--- src/rtl/comm_mux_pkg.sv ---
// Shared constants and state types for the host/console byte multiplexer.
package comm_mux_pkg;

    localparam logic [1:0] OpNop     = 2'b00;
    localparam logic [1:0] OpWrite   = 2'b01;
    localparam logic [1:0] OpSetMask = 2'b10;
    localparam logic [1:0] OpStatus  = 2'b11;

    localparam int unsigned HdrOpMsb  = 7;
    localparam int unsigned HdrOpLsb  = 6;
    localparam int unsigned HdrArgMsb = 5;
    localparam int unsigned HdrArgLsb = 0;

    typedef enum logic [1:0] {PsIdle, PsWrData, PsMaskData} parse_state_e;
    typedef enum logic [1:0] {TxIdle, TxHdr, TxData, TxStat} tx_state_e;

    function automatic logic [7:0] chan_header(input logic [2:0] ch);
        return {OpWrite, 3'b000, ch};
    endfunction

endpackage

--- src/rtl/comm_mux_arb.sv ---
// Round-robin arbiter: searches from the channel after the last grant.
module comm_mux_arb #(
    parameter int unsigned N_CH = 4
) (
    input  logic            clk,
    input  logic            rst,
    input  logic [N_CH-1:0] req,
    input  logic            advance,
    output logic [2:0]      grant,
    output logic            any_valid
);

    logic [2:0] ptr_q, ptr_d;

    always_comb begin
        grant     = ptr_q;
        any_valid = 1'b0;
        // First pass covers ptr..N_CH-1, second pass wraps to 0..ptr-1.
        for (int unsigned ch = 0; ch < N_CH; ch++) begin
            if (!any_valid && req[ch] && (3'(ch) >= ptr_q)) begin
                any_valid = 1'b1;
                grant     = 3'(ch);
            end
        end
        for (int unsigned ch = 0; ch < N_CH; ch++) begin
            if (!any_valid && req[ch] && (3'(ch) < ptr_q)) begin
                any_valid = 1'b1;
                grant     = 3'(ch);
            end
        end
    end

    always_comb begin
        ptr_d = ptr_q;
        if (advance && any_valid) begin
            ptr_d = (grant == 3'(N_CH - 1)) ? 3'd0 : grant + 3'd1;
        end
    end

    always_ff @(posedge clk or posedge rst) begin
        if (rst) ptr_q <= 3'd0;
        else     ptr_q <= ptr_d;
    end

endmodule

--- src/rtl/comm_mux.sv ---
// Host <-> console byte multiplexer: host command parser, per-channel holding bytes, host TX FSM.
// Define COMM_MUX_OVERRUN_EN to add sticky per-channel overrun flags and a second STATUS byte.
module comm_mux
    import comm_mux_pkg::*;
#(
    parameter int unsigned N_CH        = 4,
    parameter int unsigned CMD_TIMEOUT = 4096
) (
    input  logic              clk,
    input  logic              rst,
    input  logic              host_rx_valid,
    input  logic [7:0]        host_rx_data,
    output logic [7:0]        host_tx_data,
    output logic              host_tx_start,
    input  logic              host_tx_done,
    input  logic [N_CH-1:0]   ch_rx_valid,
    input  logic [8*N_CH-1:0] ch_rx_data,
    output logic [7:0]        ch_tx_data,
    output logic [N_CH-1:0]   ch_tx_start,
    input  logic [N_CH-1:0]   ch_tx_done
);

    localparam int unsigned TW = $clog2(CMD_TIMEOUT + 1);

    parse_state_e           ps_q, ps_d;
    logic [5:0]             arg_q, arg_d;
    logic [TW-1:0]          timer_q, timer_d;
    logic [N_CH-1:0]        read_mask_q, read_mask_d;
    logic [N_CH-1:0]        busy_q, busy_d;
    logic [N_CH-1:0]        ch_tx_start_q, ch_tx_start_d;
    logic [7:0]             ch_tx_data_q, ch_tx_data_d;
    logic                   status_pend_q, status_pend_d;
    logic                   status_set, wr_ok;
    logic [7:0]             busy_ext;

    tx_state_e              tx_q, tx_d;
    logic [7:0]             host_tx_data_q, host_tx_data_d;
    logic                   host_tx_start_q, host_tx_start_d;
    logic [7:0]             pair_data_q, pair_data_d;
    logic [N_CH-1:0]        hold_full_q, hold_full_d;
    logic [N_CH-1:0][7:0]   hold_data_q, hold_data_d;
    logic [N_CH-1:0]        free;
    logic                   advance, launch_next, any_valid;
    logic [2:0]             grant;
    logic [7:0]             grant_data;

`ifdef COMM_MUX_OVERRUN_EN
    logic [N_CH-1:0]        ovr_q, ovr_d, ovr_set;
    logic                   stat2_q, stat2_d, ovr_clear;
`endif

    comm_mux_arb #(.N_CH(N_CH)) u_arb (
        .clk       (clk),
        .rst       (rst),
        .req       (hold_full_q),
        .advance   (advance),
        .grant     (grant),
        .any_valid (any_valid)
    );

    assign busy_ext = 8'(busy_q);
    assign wr_ok    = (arg_q < 6'(N_CH)) && !busy_ext[arg_q[2:0]];

    // Host command parser.
    always_comb begin
        ps_d          = ps_q;
        arg_d         = arg_q;
        timer_d       = timer_q;
        read_mask_d   = read_mask_q;
        ch_tx_start_d = '0;
        ch_tx_data_d  = ch_tx_data_q;
        status_set    = 1'b0;
        busy_d        = busy_q & ~ch_tx_done;
        unique case (ps_q)
            PsIdle: begin
                if (host_rx_valid) begin
                    timer_d = '0;
                    arg_d   = host_rx_data[HdrArgMsb:HdrArgLsb];
                    unique case (host_rx_data[HdrOpMsb:HdrOpLsb])
                        OpWrite:   ps_d = PsWrData;
                        OpSetMask: ps_d = PsMaskData;
                        OpStatus:  status_set = 1'b1;
                        default:   ;
                    endcase
                end
            end
            PsWrData, PsMaskData: begin
                // A byte in the expiry cycle still counts as the payload.
                if (host_rx_valid) begin
                    ps_d = PsIdle;
                    if (ps_q == PsMaskData) begin
                        read_mask_d = host_rx_data[N_CH-1:0];
                    end else if (wr_ok) begin
                        ch_tx_data_d = host_rx_data;
                        for (int unsigned ch = 0; ch < N_CH; ch++) begin
                            if (3'(ch) == arg_q[2:0]) begin
                                ch_tx_start_d[ch] = 1'b1;
                                busy_d[ch]        = 1'b1;
                            end
                        end
                    end
                end else if (timer_q == TW'(CMD_TIMEOUT - 1)) begin
                    ps_d = PsIdle;
                end else begin
                    timer_d = timer_q + 1'b1;
                end
            end
            default: ps_d = PsIdle;
        endcase
    end

    always_comb begin
        grant_data = '0;
        for (int unsigned ch = 0; ch < N_CH; ch++) begin
            if (3'(ch) == grant) grant_data = hold_data_q[ch];
        end
    end

    // Host TX FSM: one byte in flight at a time, pairs never interleaved.
    always_comb begin
        tx_d            = tx_q;
        host_tx_start_d = 1'b0;
        host_tx_data_d  = host_tx_data_q;
        pair_data_d     = pair_data_q;
        status_pend_d   = status_pend_q;
        free            = '0;
        advance         = 1'b0;
        launch_next     = 1'b0;
`ifdef COMM_MUX_OVERRUN_EN
        stat2_d         = stat2_q;
        ovr_clear       = 1'b0;
`endif
        unique case (tx_q)
            TxIdle: launch_next = 1'b1;
            TxHdr: begin
                if (host_tx_done) begin
                    tx_d            = TxData;
                    host_tx_start_d = 1'b1;
                    host_tx_data_d  = pair_data_q;
                end
            end
            TxData: launch_next = host_tx_done;
            TxStat: begin
`ifdef COMM_MUX_OVERRUN_EN
                if (host_tx_done && stat2_q) begin
                    host_tx_start_d = 1'b1;
                    host_tx_data_d  = 8'(ovr_q);
                    stat2_d         = 1'b0;
                    ovr_clear       = 1'b1;
                end else begin
                    launch_next = host_tx_done;
                end
`else
                launch_next = host_tx_done;
`endif
            end
            default: tx_d = TxIdle;
        endcase
        if (launch_next) begin
            tx_d = TxIdle;
            if (status_pend_q) begin
                tx_d            = TxStat;
                host_tx_start_d = 1'b1;
                host_tx_data_d  = 8'(read_mask_q);
                status_pend_d   = 1'b0;
`ifdef COMM_MUX_OVERRUN_EN
                stat2_d         = 1'b1;
`endif
            end else if (any_valid) begin
                tx_d            = TxHdr;
                host_tx_start_d = 1'b1;
                host_tx_data_d  = chan_header(grant);
                pair_data_d     = grant_data;
                advance         = 1'b1;
                for (int unsigned ch = 0; ch < N_CH; ch++) begin
                    if (3'(ch) == grant) free[ch] = 1'b1;
                end
            end
        end
        if (status_set) status_pend_d = 1'b1;
    end

    // Holding bytes: a fresh byte wins over the free issued by a header start.
    always_comb begin
        hold_full_d = hold_full_q & ~free;
        hold_data_d = hold_data_q;
`ifdef COMM_MUX_OVERRUN_EN
        ovr_set     = '0;
`endif
        for (int unsigned ch = 0; ch < N_CH; ch++) begin
            if (ch_rx_valid[ch] && read_mask_q[ch]) begin
                hold_full_d[ch] = 1'b1;
                hold_data_d[ch] = ch_rx_data[8*ch +: 8];
`ifdef COMM_MUX_OVERRUN_EN
                if (hold_full_q[ch] && !free[ch]) ovr_set[ch] = 1'b1;
`endif
            end
        end
`ifdef COMM_MUX_OVERRUN_EN
        ovr_d = (ovr_clear ? '0 : ovr_q) | ovr_set;
`endif
    end

    always_ff @(posedge clk or posedge rst) begin
        if (rst) begin
            ps_q            <= PsIdle;
            arg_q           <= '0;
            timer_q         <= '0;
            read_mask_q     <= '0;
            busy_q          <= '0;
            ch_tx_start_q   <= '0;
            ch_tx_data_q    <= '0;
            status_pend_q   <= 1'b0;
            tx_q            <= TxIdle;
            host_tx_data_q  <= '0;
            host_tx_start_q <= 1'b0;
            pair_data_q     <= '0;
            hold_full_q     <= '0;
            hold_data_q     <= '0;
`ifdef COMM_MUX_OVERRUN_EN
            ovr_q           <= '0;
            stat2_q         <= 1'b0;
`endif
        end else begin
            ps_q            <= ps_d;
            arg_q           <= arg_d;
            timer_q         <= timer_d;
            read_mask_q     <= read_mask_d;
            busy_q          <= busy_d;
            ch_tx_start_q   <= ch_tx_start_d;
            ch_tx_data_q    <= ch_tx_data_d;
            status_pend_q   <= status_pend_d;
            tx_q            <= tx_d;
            host_tx_data_q  <= host_tx_data_d;
            host_tx_start_q <= host_tx_start_d;
            pair_data_q     <= pair_data_d;
            hold_full_q     <= hold_full_d;
            hold_data_q     <= hold_data_d;
`ifdef COMM_MUX_OVERRUN_EN
            ovr_q           <= ovr_d;
            stat2_q         <= stat2_d;
`endif
        end
    end

    assign host_tx_data  = host_tx_data_q;
    assign host_tx_start = host_tx_start_q;
    assign ch_tx_data    = ch_tx_data_q;
    assign ch_tx_start   = ch_tx_start_q;

endmodule

--- config.mk ---
export PLATFORM = ihp-sg13g2
export DESIGN_NAME = comm_mux
export DESIGN_NICKNAME = d
export VERILOG_FILES = /design/src/rtl/comm_mux_pkg.sv /design/src/rtl/comm_mux_arb.sv /design/src/rtl/comm_mux.sv
export SDC_FILE = /design/constraint.sdc
export NUM_CORES = 1
export LEC_CHECK = 0
export BUFFER_PORTS_ARGS = -buffer_cell sg13g2_buf_1
export CORE_MARGIN = 25
export CORE_UTILIZATION = 53
export CTS_BUF_LIST = sg13g2_buf_4
export DETAILED_ROUTE_END_ITERATION = 16
export HOLD_SLACK_MARGIN = 0.1
export PLACE_DENSITY = 0.79
export SLEW_MARGIN = 5
export SYNTH_ARGS = -nofsm -noshare
export SYNTH_HDL_FRONTEND = slang
export SYNTH_SLANG_ARGS = --single-unit
--- constraint.sdc ---
create_clock -name clk -period 2.1 [get_ports clk]
set_input_delay 0.315 -clock clk [delete_from_list [all_inputs] [get_ports clk]]
set_output_delay 0.315 -clock clk [all_outputs]
set_load 0.01 [all_outputs]
==> results.md, run 1 <==
* Cell class contributing the biggest share of worst-path delay: simple AND/OR/NAND/NOR gates
* Root buf cell: buf_4
* Mean Syn Cell Area at 19.1 um2
* TritonRoute pass-1 iters at 5
* Slew Limit Fails at 0
* Max-fanout violation count at 1
* Share of cells above drive strength 1 at 0.0573
* Largest net degree at the start of global routing at 17
* Final setup violating endpoints at 0
* Largest family of logic cells by synthesized area: simple AND/OR/NAND/NOR gates
* Worst hold slack at around 0.20 ns
* CTS tree: built
* Tapcells at 0
* Row cnt at 34
* Synth top area share at 0.536
* Critical path's largest stage delay at roughly 0.32 ns
* Hold depth at 2
* Ports at 73
* RSZ-0062 raised after global routing: no
* HP Class: primary input to register
* Ant. Diodes at 0
* End-of-flow core utilization at 0.591
* Cell chain of the critical path: buf_1, nor4_1, nor4_1, inv_1, a21o_1, buf_1, a221oi_1, or4_1
* CP Buf/Inv Count at 3
* CP max-delay cell: nor4_1
* PortBufs at 72
* Die extent in y at about 180 um
* DRT antenna net count at 0
* Residual DRC at 0
* Crit path DAT at 2.01 ns
* Worst-path clk slew at 0.06 ns
* Starting density of the core at 0.545
* Via count at around 4000
* F_max at about 550 MHz
* Top-count cell post-synth: dfrbpq_1
* Post-synthesis mux area share at 0.115
* Gpl congestion at a little over 0.5
* Synth area leaders: dfrbpq_1 (54%), mux2_1 (11%), o21ai_1 (5.4%)
* Reg2Reg Setup Slack at between 0.2 and 0.3 ns
* Compound-Gate Fraction of Synth Area at 0.116
* Cts hold-fix bufs at 0
* Worst R2R End: pair_data_q[7]$_DFFE_PP0P_
* Die W at ~180 um
* PwrDens at about 620 nW/um2
* Top layer in use: Metal5
* Placed cells at between 500 and 600
* Resize count post-CTS at 0
* WL Metal2 at about 9000 um
* Worst Hold End: hold_data_q[2]$_DFFE_PP0P_
* Worst-margin pin slew at around 0.5 ns
* YS warnings at 1
* Fin crit share at 0.872
* Clock Latency Late Sink at around 0.29 ns
* Post-synthesis cell type count at 34
* Setup TNS at 0 ns
* HPWL after DPL at roughly 14000 um
* Clock Skews at roughly 0.0087 ns
* Mapped Area at about 9000 um2
* Sequential-to-total area share from yosys stat at 0.536
* CP startpoint: hold_full_q[2]$_DFF_PP0_
* Critical Path RT at between 2 and 2.5 ns
* Critical Path Sink Type: register
* P_leak at 482 nW
* XOR/XNOR share of the synthesized area at 0.00159
* Fin nets at between 600 and 700
* Post-CTS Setup Inserts at 0
* Vias per cell at 6.75
* Fraction of the mapped netlist area in simple logic gates at 0.177
* WS Path Type: register to register
* Bufs on Longest Clock Path at 2
* Violated checks: fanout limit
* Reg2reg path depth at 8
* Worst Path Max Fanout at 8
* Antenna violations before repair at 0
* Drt total wl at roughly 17000 um
* Routed wl Metal4 at 1050 um
* Total track usage at 0.0721
* Status: finished with violations
* Vias in the first global route at roughly 4100
* Final instance area at between 9000 and 10000 um2
* Fin. Hold Viols at 0
* Synth cell count leaders: dfrbpq_1 (100), mux2_1 (56), o21ai_1 (54)
* Synthesized Nets at 531
* Die Area at around 33000 um2
* Worst r2r src: hold_full_q[2]$_DFF_PP0_
* Wire per inst at about 30 um
* Final non-filler cell total at between 500 and 600
* Worst rel slew slack at 0.800
* Post-Syn Instances at 479
* CTS Buf Count at 17
* Starting DRT DRC Count at roughly 270
* VDD IR max at between 7000 and 8000 uV
* Dpl cell area at 9610 um2
* Synth Flop Type: dfrbpq_1
* Hold path startpoint: ch_rx_data[2]
* First-pass GRT wire length at around 28000 um
* Total gr overflow at 0
* Synth Register Bits at 100
* Layout area overhead at 8.58%
* H-tree levels at 4
* Maxcap violations at 0
* CTS sink cnt at 100
* Metal3 WL post-DR at 7560 um
* Synth area leader: dfrbpq_1
* Post-layout min period at around 1.8 ns
* Crit path launch type: register
* Placeable Area at ~17000 um2
[how the worst max path moves through the flow]
stage	cells past startpoint	to	slack, ns
finish	8	pair_data_q[7]$_DFFE_PP0P_	0.27
global route	8	pair_data_q[4]$_DFFE_PP0P_	0.16
CTS	8	pair_data_q[4]$_DFFE_PP0P_	0.32
detailed placement	8	pair_data_q[7]$_DFFE_PP0P_	0.35
global placement	8	pair_data_q[7]$_DFFE_PP0P_	0.46
floorplan	1	arg_q[0]$_DFFE_PP0P_	0.70
[through the flow]
step / worst slack [ns] / power, mW
after floorplan: 0.703 / 5.09
after global placement: 0.457 / 5.37
after detailed placement: 0.355 / 5.47
after CTS: 0.322 / 6.20
after global routing: 0.160 / 6.51
final: 0.269 / 6.20
[where the power goes]
group          switching, mW  internal, mW
logic                   1.02         0.833
registers              0.269          3.33
clock network          0.428         0.314
[metal layers]
layer   vias to the layer above  track usage
Metal1                     2003            -
Metal2                     1825        0.182
Metal3                      174        0.109
Metal4                        2      0.00564
Metal5                        -            0
[kinds of logic after synthesis]
family	Yosys count
and+or+nand+nor	165
muxes	57
DFF	100
AOI/OAI and AO/OA	104
buffers and inverters	52
xor gates and xnor gates	1
[sequential cells by signal, summed over array words and instances, names as in the netlist, 2 cells and up]
register / flops
hold_data_q: 32
read_mask_q: 4
ch_tx_data: 8
timer_q: 13
tx_q: 2
ps_q: 2
arg_q: 6
busy_q: 4
u_arb.ptr_q: 3
ch_tx_start: 4
pair_data_q: 8
host_tx_data: 8
hold_full_q: 4
[area by class of cell]
type | instances | area [um2]
multi-input cells | 327 | 3740
inverters | 18 | 103
repair buffers | 119 | 864
clock inverters | 12 | 65.3
fillers | 852 | 6860
clock buffers | 17 | 247
flip-flops and latches | 100 | 4900
[cells in the final DEF, fill, tap and decap left out, drive strengths merged, types with 12 or more instances in the layout]
cell	netlist	layout
a221oi	12	12
nand3	17	17
inv	18	30
buf	34	136
and4	16	16
nand2	27	27
dfrbpq	100	100
mux2	56	56
a21oi	24	24
o21ai	54	54
nor2b	16	16
nor2	26	26
nand2b	15	15
Power figures use the tool's default switching activity.
==> run 2: changes to the inputs <==
--- a/config.mk
+++ b/config.mk
@@ -6,8 +6,7 @@
 export NUM_CORES = 1
 export LEC_CHECK = 0
 export BUFFER_PORTS_ARGS = -buffer_cell sg13g2_buf_1
-export CORE_MARGIN = 25
-export CORE_UTILIZATION = 53
+export CORE_UTILIZATION = 55
 export CTS_BUF_LIST = sg13g2_buf_4
 export DETAILED_ROUTE_END_ITERATION = 16
 export HOLD_SLACK_MARGIN = 0.1
==> constraint.sdc (replaced) <==
create_clock -name clk -period 1.7 [get_ports clk]
set_input_delay 0.255 -clock clk [delete_from_list [all_inputs] [get_ports clk]]
set_output_delay 0.255 -clock clk [all_outputs]
set_load 0.01 [all_outputs]
==> results.md, run 2 (synthesis gave the netlist of run 1 again) <==
* VDD IR max at 11400 uV (was 7490 uV)
* First-pass GRT wire length at 26300 um (was 27500 um)
* Max reg flops at 32 (unchanged)
* Slew Limit Fails at 0 (unchanged)
* CTS sink cnt at 100 (unchanged)
* Total gr overflow at 0 (unchanged)
* Critical Path Sink Type: register (unchanged)
* Fin nets at 644 (was 635)
* Worst hold slack at 0.148 ns (was 0.201 ns)
* Clock Skews at 0.00802 ns (was 0.00870 ns)
* Biggest register: hold_data_q (unchanged)
* Root buf cell: buf_4 (unchanged)
* Wire per inst at 27.4 um (was 29.5 um)
* Top layer in use: Metal5 (unchanged)
* Metal3 WL post-DR at 7370 um (was 7560 um)
* Post-CTS Setup Inserts at 0 (unchanged)
* Residual DRC at 0 (unchanged)
* Register share of total power at 0.579 (was 0.581)
* Maxcap violations at 0 (unchanged)
* Row cnt at 33 (was 34)
* Cell chain of the critical path: buf_1, inv_1, a21o_1, and3_1, a221oi_1, buf_2, and4_1, or4_1 (was buf_1, nor4_1, nor4_1, inv_1, a21o_1, buf_1, a221oi_1, or4_1)
* Ant. Diodes at 0 (unchanged)
* Clock Latency Late Sink at 0.29 ns (about the same)
* WL Metal2 at 8430 um (was 8870 um)
* Die Area at 26900 um2 (was 32900 um2)
* Violated checks: fanout limit (unchanged)
* PortBufs at 72 (unchanged)
* Critical Path RT at 1.87 ns (was 2.27 ns)
* CTS tree: built (unchanged)
* Final instance area at 10000 um2 (was 9920 um2)
* Drt total wl at 16500 um (was 17500 um)
* Worst-margin pin slew at 0.429 ns (was 0.501 ns)
* Placeable Area at 16000 um2 (was 16800 um2)
* Fin crit share at 0.947 (was 0.872)
* Status: finished with violations (unchanged)
* Bufs on Longest Clock Path at 2 (unchanged)
* CP max-delay cell: dfrbpq_1 (was nor4_1)
* Die W at 164 um (was 181 um)
* TritonRoute pass-1 iters at 5 (unchanged)
* Total track usage at 0.0856 (was 0.0721)
* Gpl congestion at 0.507 (was 0.519)
* HPWL after DPL at 13100 um (was 14000 um)
* WS Path Type: register to register (unchanged)
* Worst Path Max Fanout at 8 (unchanged)
* Setup TNS at 0 ns (unchanged)
* H-tree levels at 4 (unchanged)
* Combinational power share at 0.303 (was 0.299)
* Most common cell after layout, fill and taps aside: buf_1 (unchanged)
* Starting DRT DRC Count at 303 (was 265)
* Largest net degree at the start of global routing at 17 (unchanged)
* Final setup violating endpoints at 0 (unchanged)
* Vias in the first global route at 4089 (was 4056)
* Worst-path clk slew at 0.05 ns (was 0.06 ns)
* Ports at 73 (unchanged)
* P_int at 5.58 mW (was 4.48 mW)
* Critical path's largest stage delay at 0.27 ns (was 0.32 ns)
* Most frequent cells in the layout: buf_1 (123), dfrbpq_1 (100), mux2_1 (56) (was buf_1 (119), dfrbpq_1 (100), mux2_1 (56))
* FILL cells at 814 (was 852)
* Layout area overhead at 9.63% (was 8.58%)
* DP Worst Slack at 0.129 ns (was 0.355 ns)
* Routed wl Metal4 at 662 um (was 1050 um)
* DRT antenna net count at 0 (unchanged)
* Worst rel slew slack at 0.829 (was 0.800)
* Dpl cell area at 9680 um2 (was 9610 um2)
* Starting density of the core at 0.570 (was 0.545)
* Switching power at 2.11 mW (was 1.71 mW)
* P_leak at 428 nW (was 482 nW)
* Die extent in y at 164 um (was 181 um)
* Crit path launch type: register (unchanged)
* Tapcells at 0 (unchanged)
* Post-layout min period at 1.61 ns (was 1.83 ns)
* Vias per cell at 6.54 (was 6.75)
* Max-fanout violation count at 1 (unchanged)
* F_max at 621 MHz (was 546 MHz)
* Post-route setup slack at 0.0907 ns (was 0.269 ns)
* Clk network pwr share at 0.118 (was 0.120)
* Largest regs: hold_data_q x32, timer_q x13 (unchanged)
* Switch share at 0.274 (was 0.277)
* Crit path DAT at 1.78 ns (was 2.01 ns)
* Via count at 3940 (was 4004)
* Share of cells above drive strength 1 at 0.0681 (was 0.0573)
* CTS Buf Count at 17 (unchanged)
* Fin. Hold Viols at 0 (unchanged)
* Antenna violations before repair at 0 (unchanged)
* Cts hold-fix bufs at 0 (unchanged)
* HP Class: primary input to register (unchanged)
* PwrDens at 767 nW/um2 (was 624 nW/um2)
## run 2: cell type report
| type | instances | area (um2) | share of cell area |
|---|---|---|---|
| flip-flops and latches | 100 | 4900 | 0.489 |
| multi-input cells | 327 | 3770 | 0.376 |
| repair buffers | 128 | 938 | 0.0936 |
| clock buffers | 17 | 247 | 0.0246 |
| inverters | 18 | 103 | 0.0103 |
| clock inverters | 12 | 65.3 | 0.00652 |
## run 2: timing repair
| item | 4_1_cts | 5_1_grt |
|---|---|---|
| gates resized for setup | 0 | 4 |
| endpoints found under the hold margin | 0 | 0 |
| setup endpoints to repair | 0 | 7 |
## run 2: final timing paths
path | depth (start not counted) | slack [ns] | start | end
hold reg to reg | 1 | 0.28 | timer_q[12]$_DFFE_PP0P_ | timer_q[12]$_DFFE_PP0P_
setup / recovery | 8 | 0.09 | hold_full_q[0]$_DFF_PP0_ | pair_data_q[1]$_DFFE_PP0P_
hold / removal | 2 | 0.15 | ch_rx_data[12] | hold_data_q[12]$_DFFE_PP0P_
max in group asynchronous | 4 | 0.94 | rst | timer_q[10]$_DFFE_PP0P_
setup reg to reg | 8 | 0.09 | hold_full_q[0]$_DFF_PP0_ | pair_data_q[1]$_DFFE_PP0P_
min in group asynchronous | 2 | 0.23 | rst | hold_data_q[8]$_DFFE_PP0P_
## run 2: power by group through the flow
| stage | clock network [mW] | logic (mW) | registers, mW |
|---|---|---|---|
| 2_1_floorplan | 0 | 1.93 | 4.36 |
| 3_3_place_gp | 0 | 2.21 | 4.49 |
| 3_5_place_dp | 0 | 2.26 | 4.50 |
| 4_1_cts | 0.933 | 2.28 | 4.46 |
| 5_1_grt | 1.01 | 2.55 | 4.52 |
| 6_report | 0.908 | 2.33 | 4.45 |
## run 2: stage by stage
stage	utilization	instances	total power, mW
6_report	0.624	602	7.68
3_3_place_gp	0.603	573	6.71
3_5_place_dp	0.603	573	6.76
5_1_grt	0.624	602	8.08
2_1_floorplan	-	479	6.29
4_1_cts	0.623	602	7.67
## run 2: per-layer routing
| layer | GRT usage | vias up |
|---|---|---|
| Metal1 | - | 2032 |
| Metal2 | 0.215 | 1792 |
| Metal3 | 0.133 | 112 |
| Metal4 | 0.00340 | 4 |
| Metal5 | 0 | - |
## run 2: worst max-delay path: cells and delay by family, from the launching register on
family	cells	cell delay, ns
AOI/OAI and AO/OA	2	0.37
and+or+nand+nor	3	0.40
buffers and inverters	3	0.44
DFF	1	0.27
==> run 3: changes to the inputs <==
--- a/config.mk
+++ b/config.mk
@@ -5,12 +5,14 @@
 export SDC_FILE = /design/constraint.sdc
 export NUM_CORES = 1
 export LEC_CHECK = 0
-export BUFFER_PORTS_ARGS = -buffer_cell sg13g2_buf_1
 export CORE_UTILIZATION = 55
 export CTS_BUF_LIST = sg13g2_buf_4
 export DETAILED_ROUTE_END_ITERATION = 16
+export DONT_BUFFER_PORTS = 1
 export HOLD_SLACK_MARGIN = 0.1
-export PLACE_DENSITY = 0.79
+export PLACE_DENSITY = 0.74
+export RECOVER_POWER = 100
+export SETUP_SLACK_MARGIN = 0.15
 export SLEW_MARGIN = 5
 export SYNTH_ARGS = -nofsm -noshare
 export SYNTH_HDL_FRONTEND = slang
==> results.md, run 3 (synthesis gave the netlist of run 1 again) <==
* Status: finished with violations (unchanged)
* Violated checks: fanout limit (unchanged)
* Reg2reg path depth at 8 (unchanged)
* Worst Path Max Fanout at 8 (unchanged)
* F_max at 651 MHz (was 621 MHz)
* CP startpoint: hold_full_q[0]$_DFF_PP0_ (unchanged)
* Clock Latency Late Sink at 0.29 ns (about the same)
* Worst-path clk slew at 0.06 ns (was 0.05 ns)
* Max reg flops at 32 (unchanged)
* DP Worst Slack at 0.118 ns (was 0.129 ns)
* Most frequent cells in the layout: dfrbpq_1 (97), mux2_1 (56), o21ai_1 (54) (was buf_1 (123), dfrbpq_1 (100), mux2_1 (56))
* Most common cell after layout, fill and taps aside: dfrbpq_1 (was buf_1)
* HPWL after DPL at 13100 um (about the same)
* Critical Path Sink Type: register (unchanged)
* Gpl congestion at 0.519 (was 0.507)
* RSZ-0062 raised after global routing: no
* Die W at 164 um (unchanged)
* Worst-margin pin slew at 0.354 ns (was 0.429 ns)
* Post-layout min period at 1.53 ns (was 1.61 ns)
* Crit path DAT at 1.71 ns (was 1.78 ns)
* Via count at 4014 (was 3940)
* Starting density of the core at 0.570 (unchanged)
* Crit path launch type: register (unchanged)
* Share of cells above drive strength 1 at 0.0876 (was 0.0681)
* Layout area overhead at 12.9% (was 9.63%)
* Antenna violations before repair at 0 (unchanged)
* Worst r2r src: hold_full_q[0]$_DFF_PP0_ (unchanged)
* PwrDens at 758 nW/um2 (was 767 nW/um2)
* Largest net degree at the start of global routing at 17 (unchanged)
* Total gr overflow at 0 (unchanged)
* Die Area at 26900 um2 (unchanged)
* Fin crit share at 0.903 (was 0.947)
* Max-fanout violation count at 1 (unchanged)
* Tapcells at 0 (unchanged)
* Slew Limit Fails at 0 (unchanged)
* H-tree levels at 4 (unchanged)
* Drt total wl at 17300 um (was 16500 um)
* Residual DRC at 0 (unchanged)
* Post-route setup slack at 0.165 ns (was 0.0907 ns)
* Final setup violating endpoints at 0 (unchanged)
* Wire per inst at 29.7 um (was 27.4 um)
* Critical Path RT at 1.87 ns (about the same)
* Ant. Diodes at 0 (unchanged)
* VDD IR max at 12000 uV (was 11400 uV)
* FILL cells at 763 (was 814)
* P_leak at 427 nW (was 428 nW)
* Final non-filler cell total at 582 (was 602)
* Total track usage at 0.0885 (was 0.0856)
* Placed cells at 501 (was 573)
* Die extent in y at 164 um (unchanged)
* Largest regs: hold_data_q x32, timer_q x13 (unchanged)
* TritonRoute pass-1 iters at 4 (was 5)
* CTS sink cnt at 100 (unchanged)
* HP Class: primary input to register (unchanged)
* Placeable Area at 16000 um2 (unchanged)
* Clock Skews at 0.0101 ns (was 0.00802 ns)
* DRT antenna net count at 0 (unchanged)
* Starting DRT DRC Count at 356 (was 303)
* Worst setup path end: pair_data_q[1]$_DFFE_PP0P_ (unchanged)
* First-pass GRT wire length at 27100 um (was 26300 um)
* Ports at 73 (unchanged)
* CTS Buf Count at 17 (unchanged)
* Vias in the first global route at 4088 (was 4089)
* Worst R2R End: pair_data_q[1]$_DFFE_PP0P_ (unchanged)
* Bufs on Longest Clock Path at 2 (unchanged)
* Fin. Hold Viols at 0 (unchanged)
* Root buf cell: buf_4 (unchanged)
* Setup TNS at 0 ns (unchanged)
* Vias per cell at 6.90 (was 6.54)
* CTS tree: built (unchanged)
* PortBufs at 0 (was 72)
* WS Path Type: register to register (unchanged)
* Row cnt at 33 (unchanged)
* Maxcap violations at 0 (unchanged)
* Reg2Reg Setup Slack at 0.17 ns (was 0.09 ns)
* Biggest register: hold_data_q (unchanged)
* Worst rel slew slack at 0.859 (was 0.829)
* Fin nets at 624 (was 644)
[run 3: final cells by class]
cell class              instances  area (um2)  area share
clock buffers                  17         247      0.0239
clock inverters                12        65.3     0.00633
inverters                      18         103      0.0100
multi-input cells             327        3760       0.364
flip-flops and latches        100        4900       0.475
repair buffers                108        1240       0.120
[run 3: what timing repair did]
item / 4_1_cts / 5_1_grt
hold buffers: 45 / 2
resized for setup: 2 / 17
pin swaps: 2 / 4
setup buffers: 3 / 2
endpoints found under the hold margin: 58 / 2
endpoints found under the setup margin: 8 / 9
[run 3: power by group]
group	internal [mW]	switching (mW)	total [mW]
combinational	1.15	1.25	2.41
sequential	4.13	0.376	4.50
clock	0.388	0.519	0.907
[run 3: per-layer routing]
metal / share of wire / track usage / wire length [um] / up-vias
Metal1: - / - / - / 1982
Metal5: 0.0045 / 0 / 77 / -
Metal2: 0.49 / 0.214 / 8480 / 1839
Metal3: 0.44 / 0.137 / 7550 / 181
Metal4: 0.067 / 0.0126 / 1160 / 12
[run 3: worst min path at each step]
stage,start,end,slack [ns],cells past startpoint
after floorplan,timer_q[12]$_DFFE_PP0P_,timer_q[12]$_DFFE_PP0P_,0.26,1
after global placement,timer_q[12]$_DFFE_PP0P_,timer_q[12]$_DFFE_PP0P_,0.27,1
after detailed placement,timer_q[12]$_DFFE_PP0P_,timer_q[12]$_DFFE_PP0P_,0.27,1
after CTS,ch_rx_valid[2],hold_full_q[2]$_DFF_PP0_,0.11,2
after global routing,ch_rx_valid[1],hold_full_q[1]$_DFF_PP0_,0.11,2
final,ch_rx_valid[1],hold_full_q[1]$_DFF_PP0_,0.13,2
[run 3: per-stage QoR]
step | instance area, um2 | hold slack [ns] | total power [mW] | util
floorplan | 9140 | 0.257 | 6.29 | -
global placement | 9170 | 0.271 | 6.61 | 0.572
detailed placement | 9170 | 0.272 | 6.72 | 0.572
CTS | 10300 | 0.109 | 7.75 | 0.639
global route | 10300 | 0.114 | 8.23 | 0.643
finish | 10300 | 0.132 | 7.82 | 0.643
[run 3: critical path, stage by stage (launching register included)]
cell	delay (ns)
dfrbpq_1	0.26
buf_1	0.14
nand2b_2	0.09
a21o_2	0.17
and3_1	0.13
a221oi_1	0.18
buf_2	0.17
and4_1	0.19
or4_1	0.10
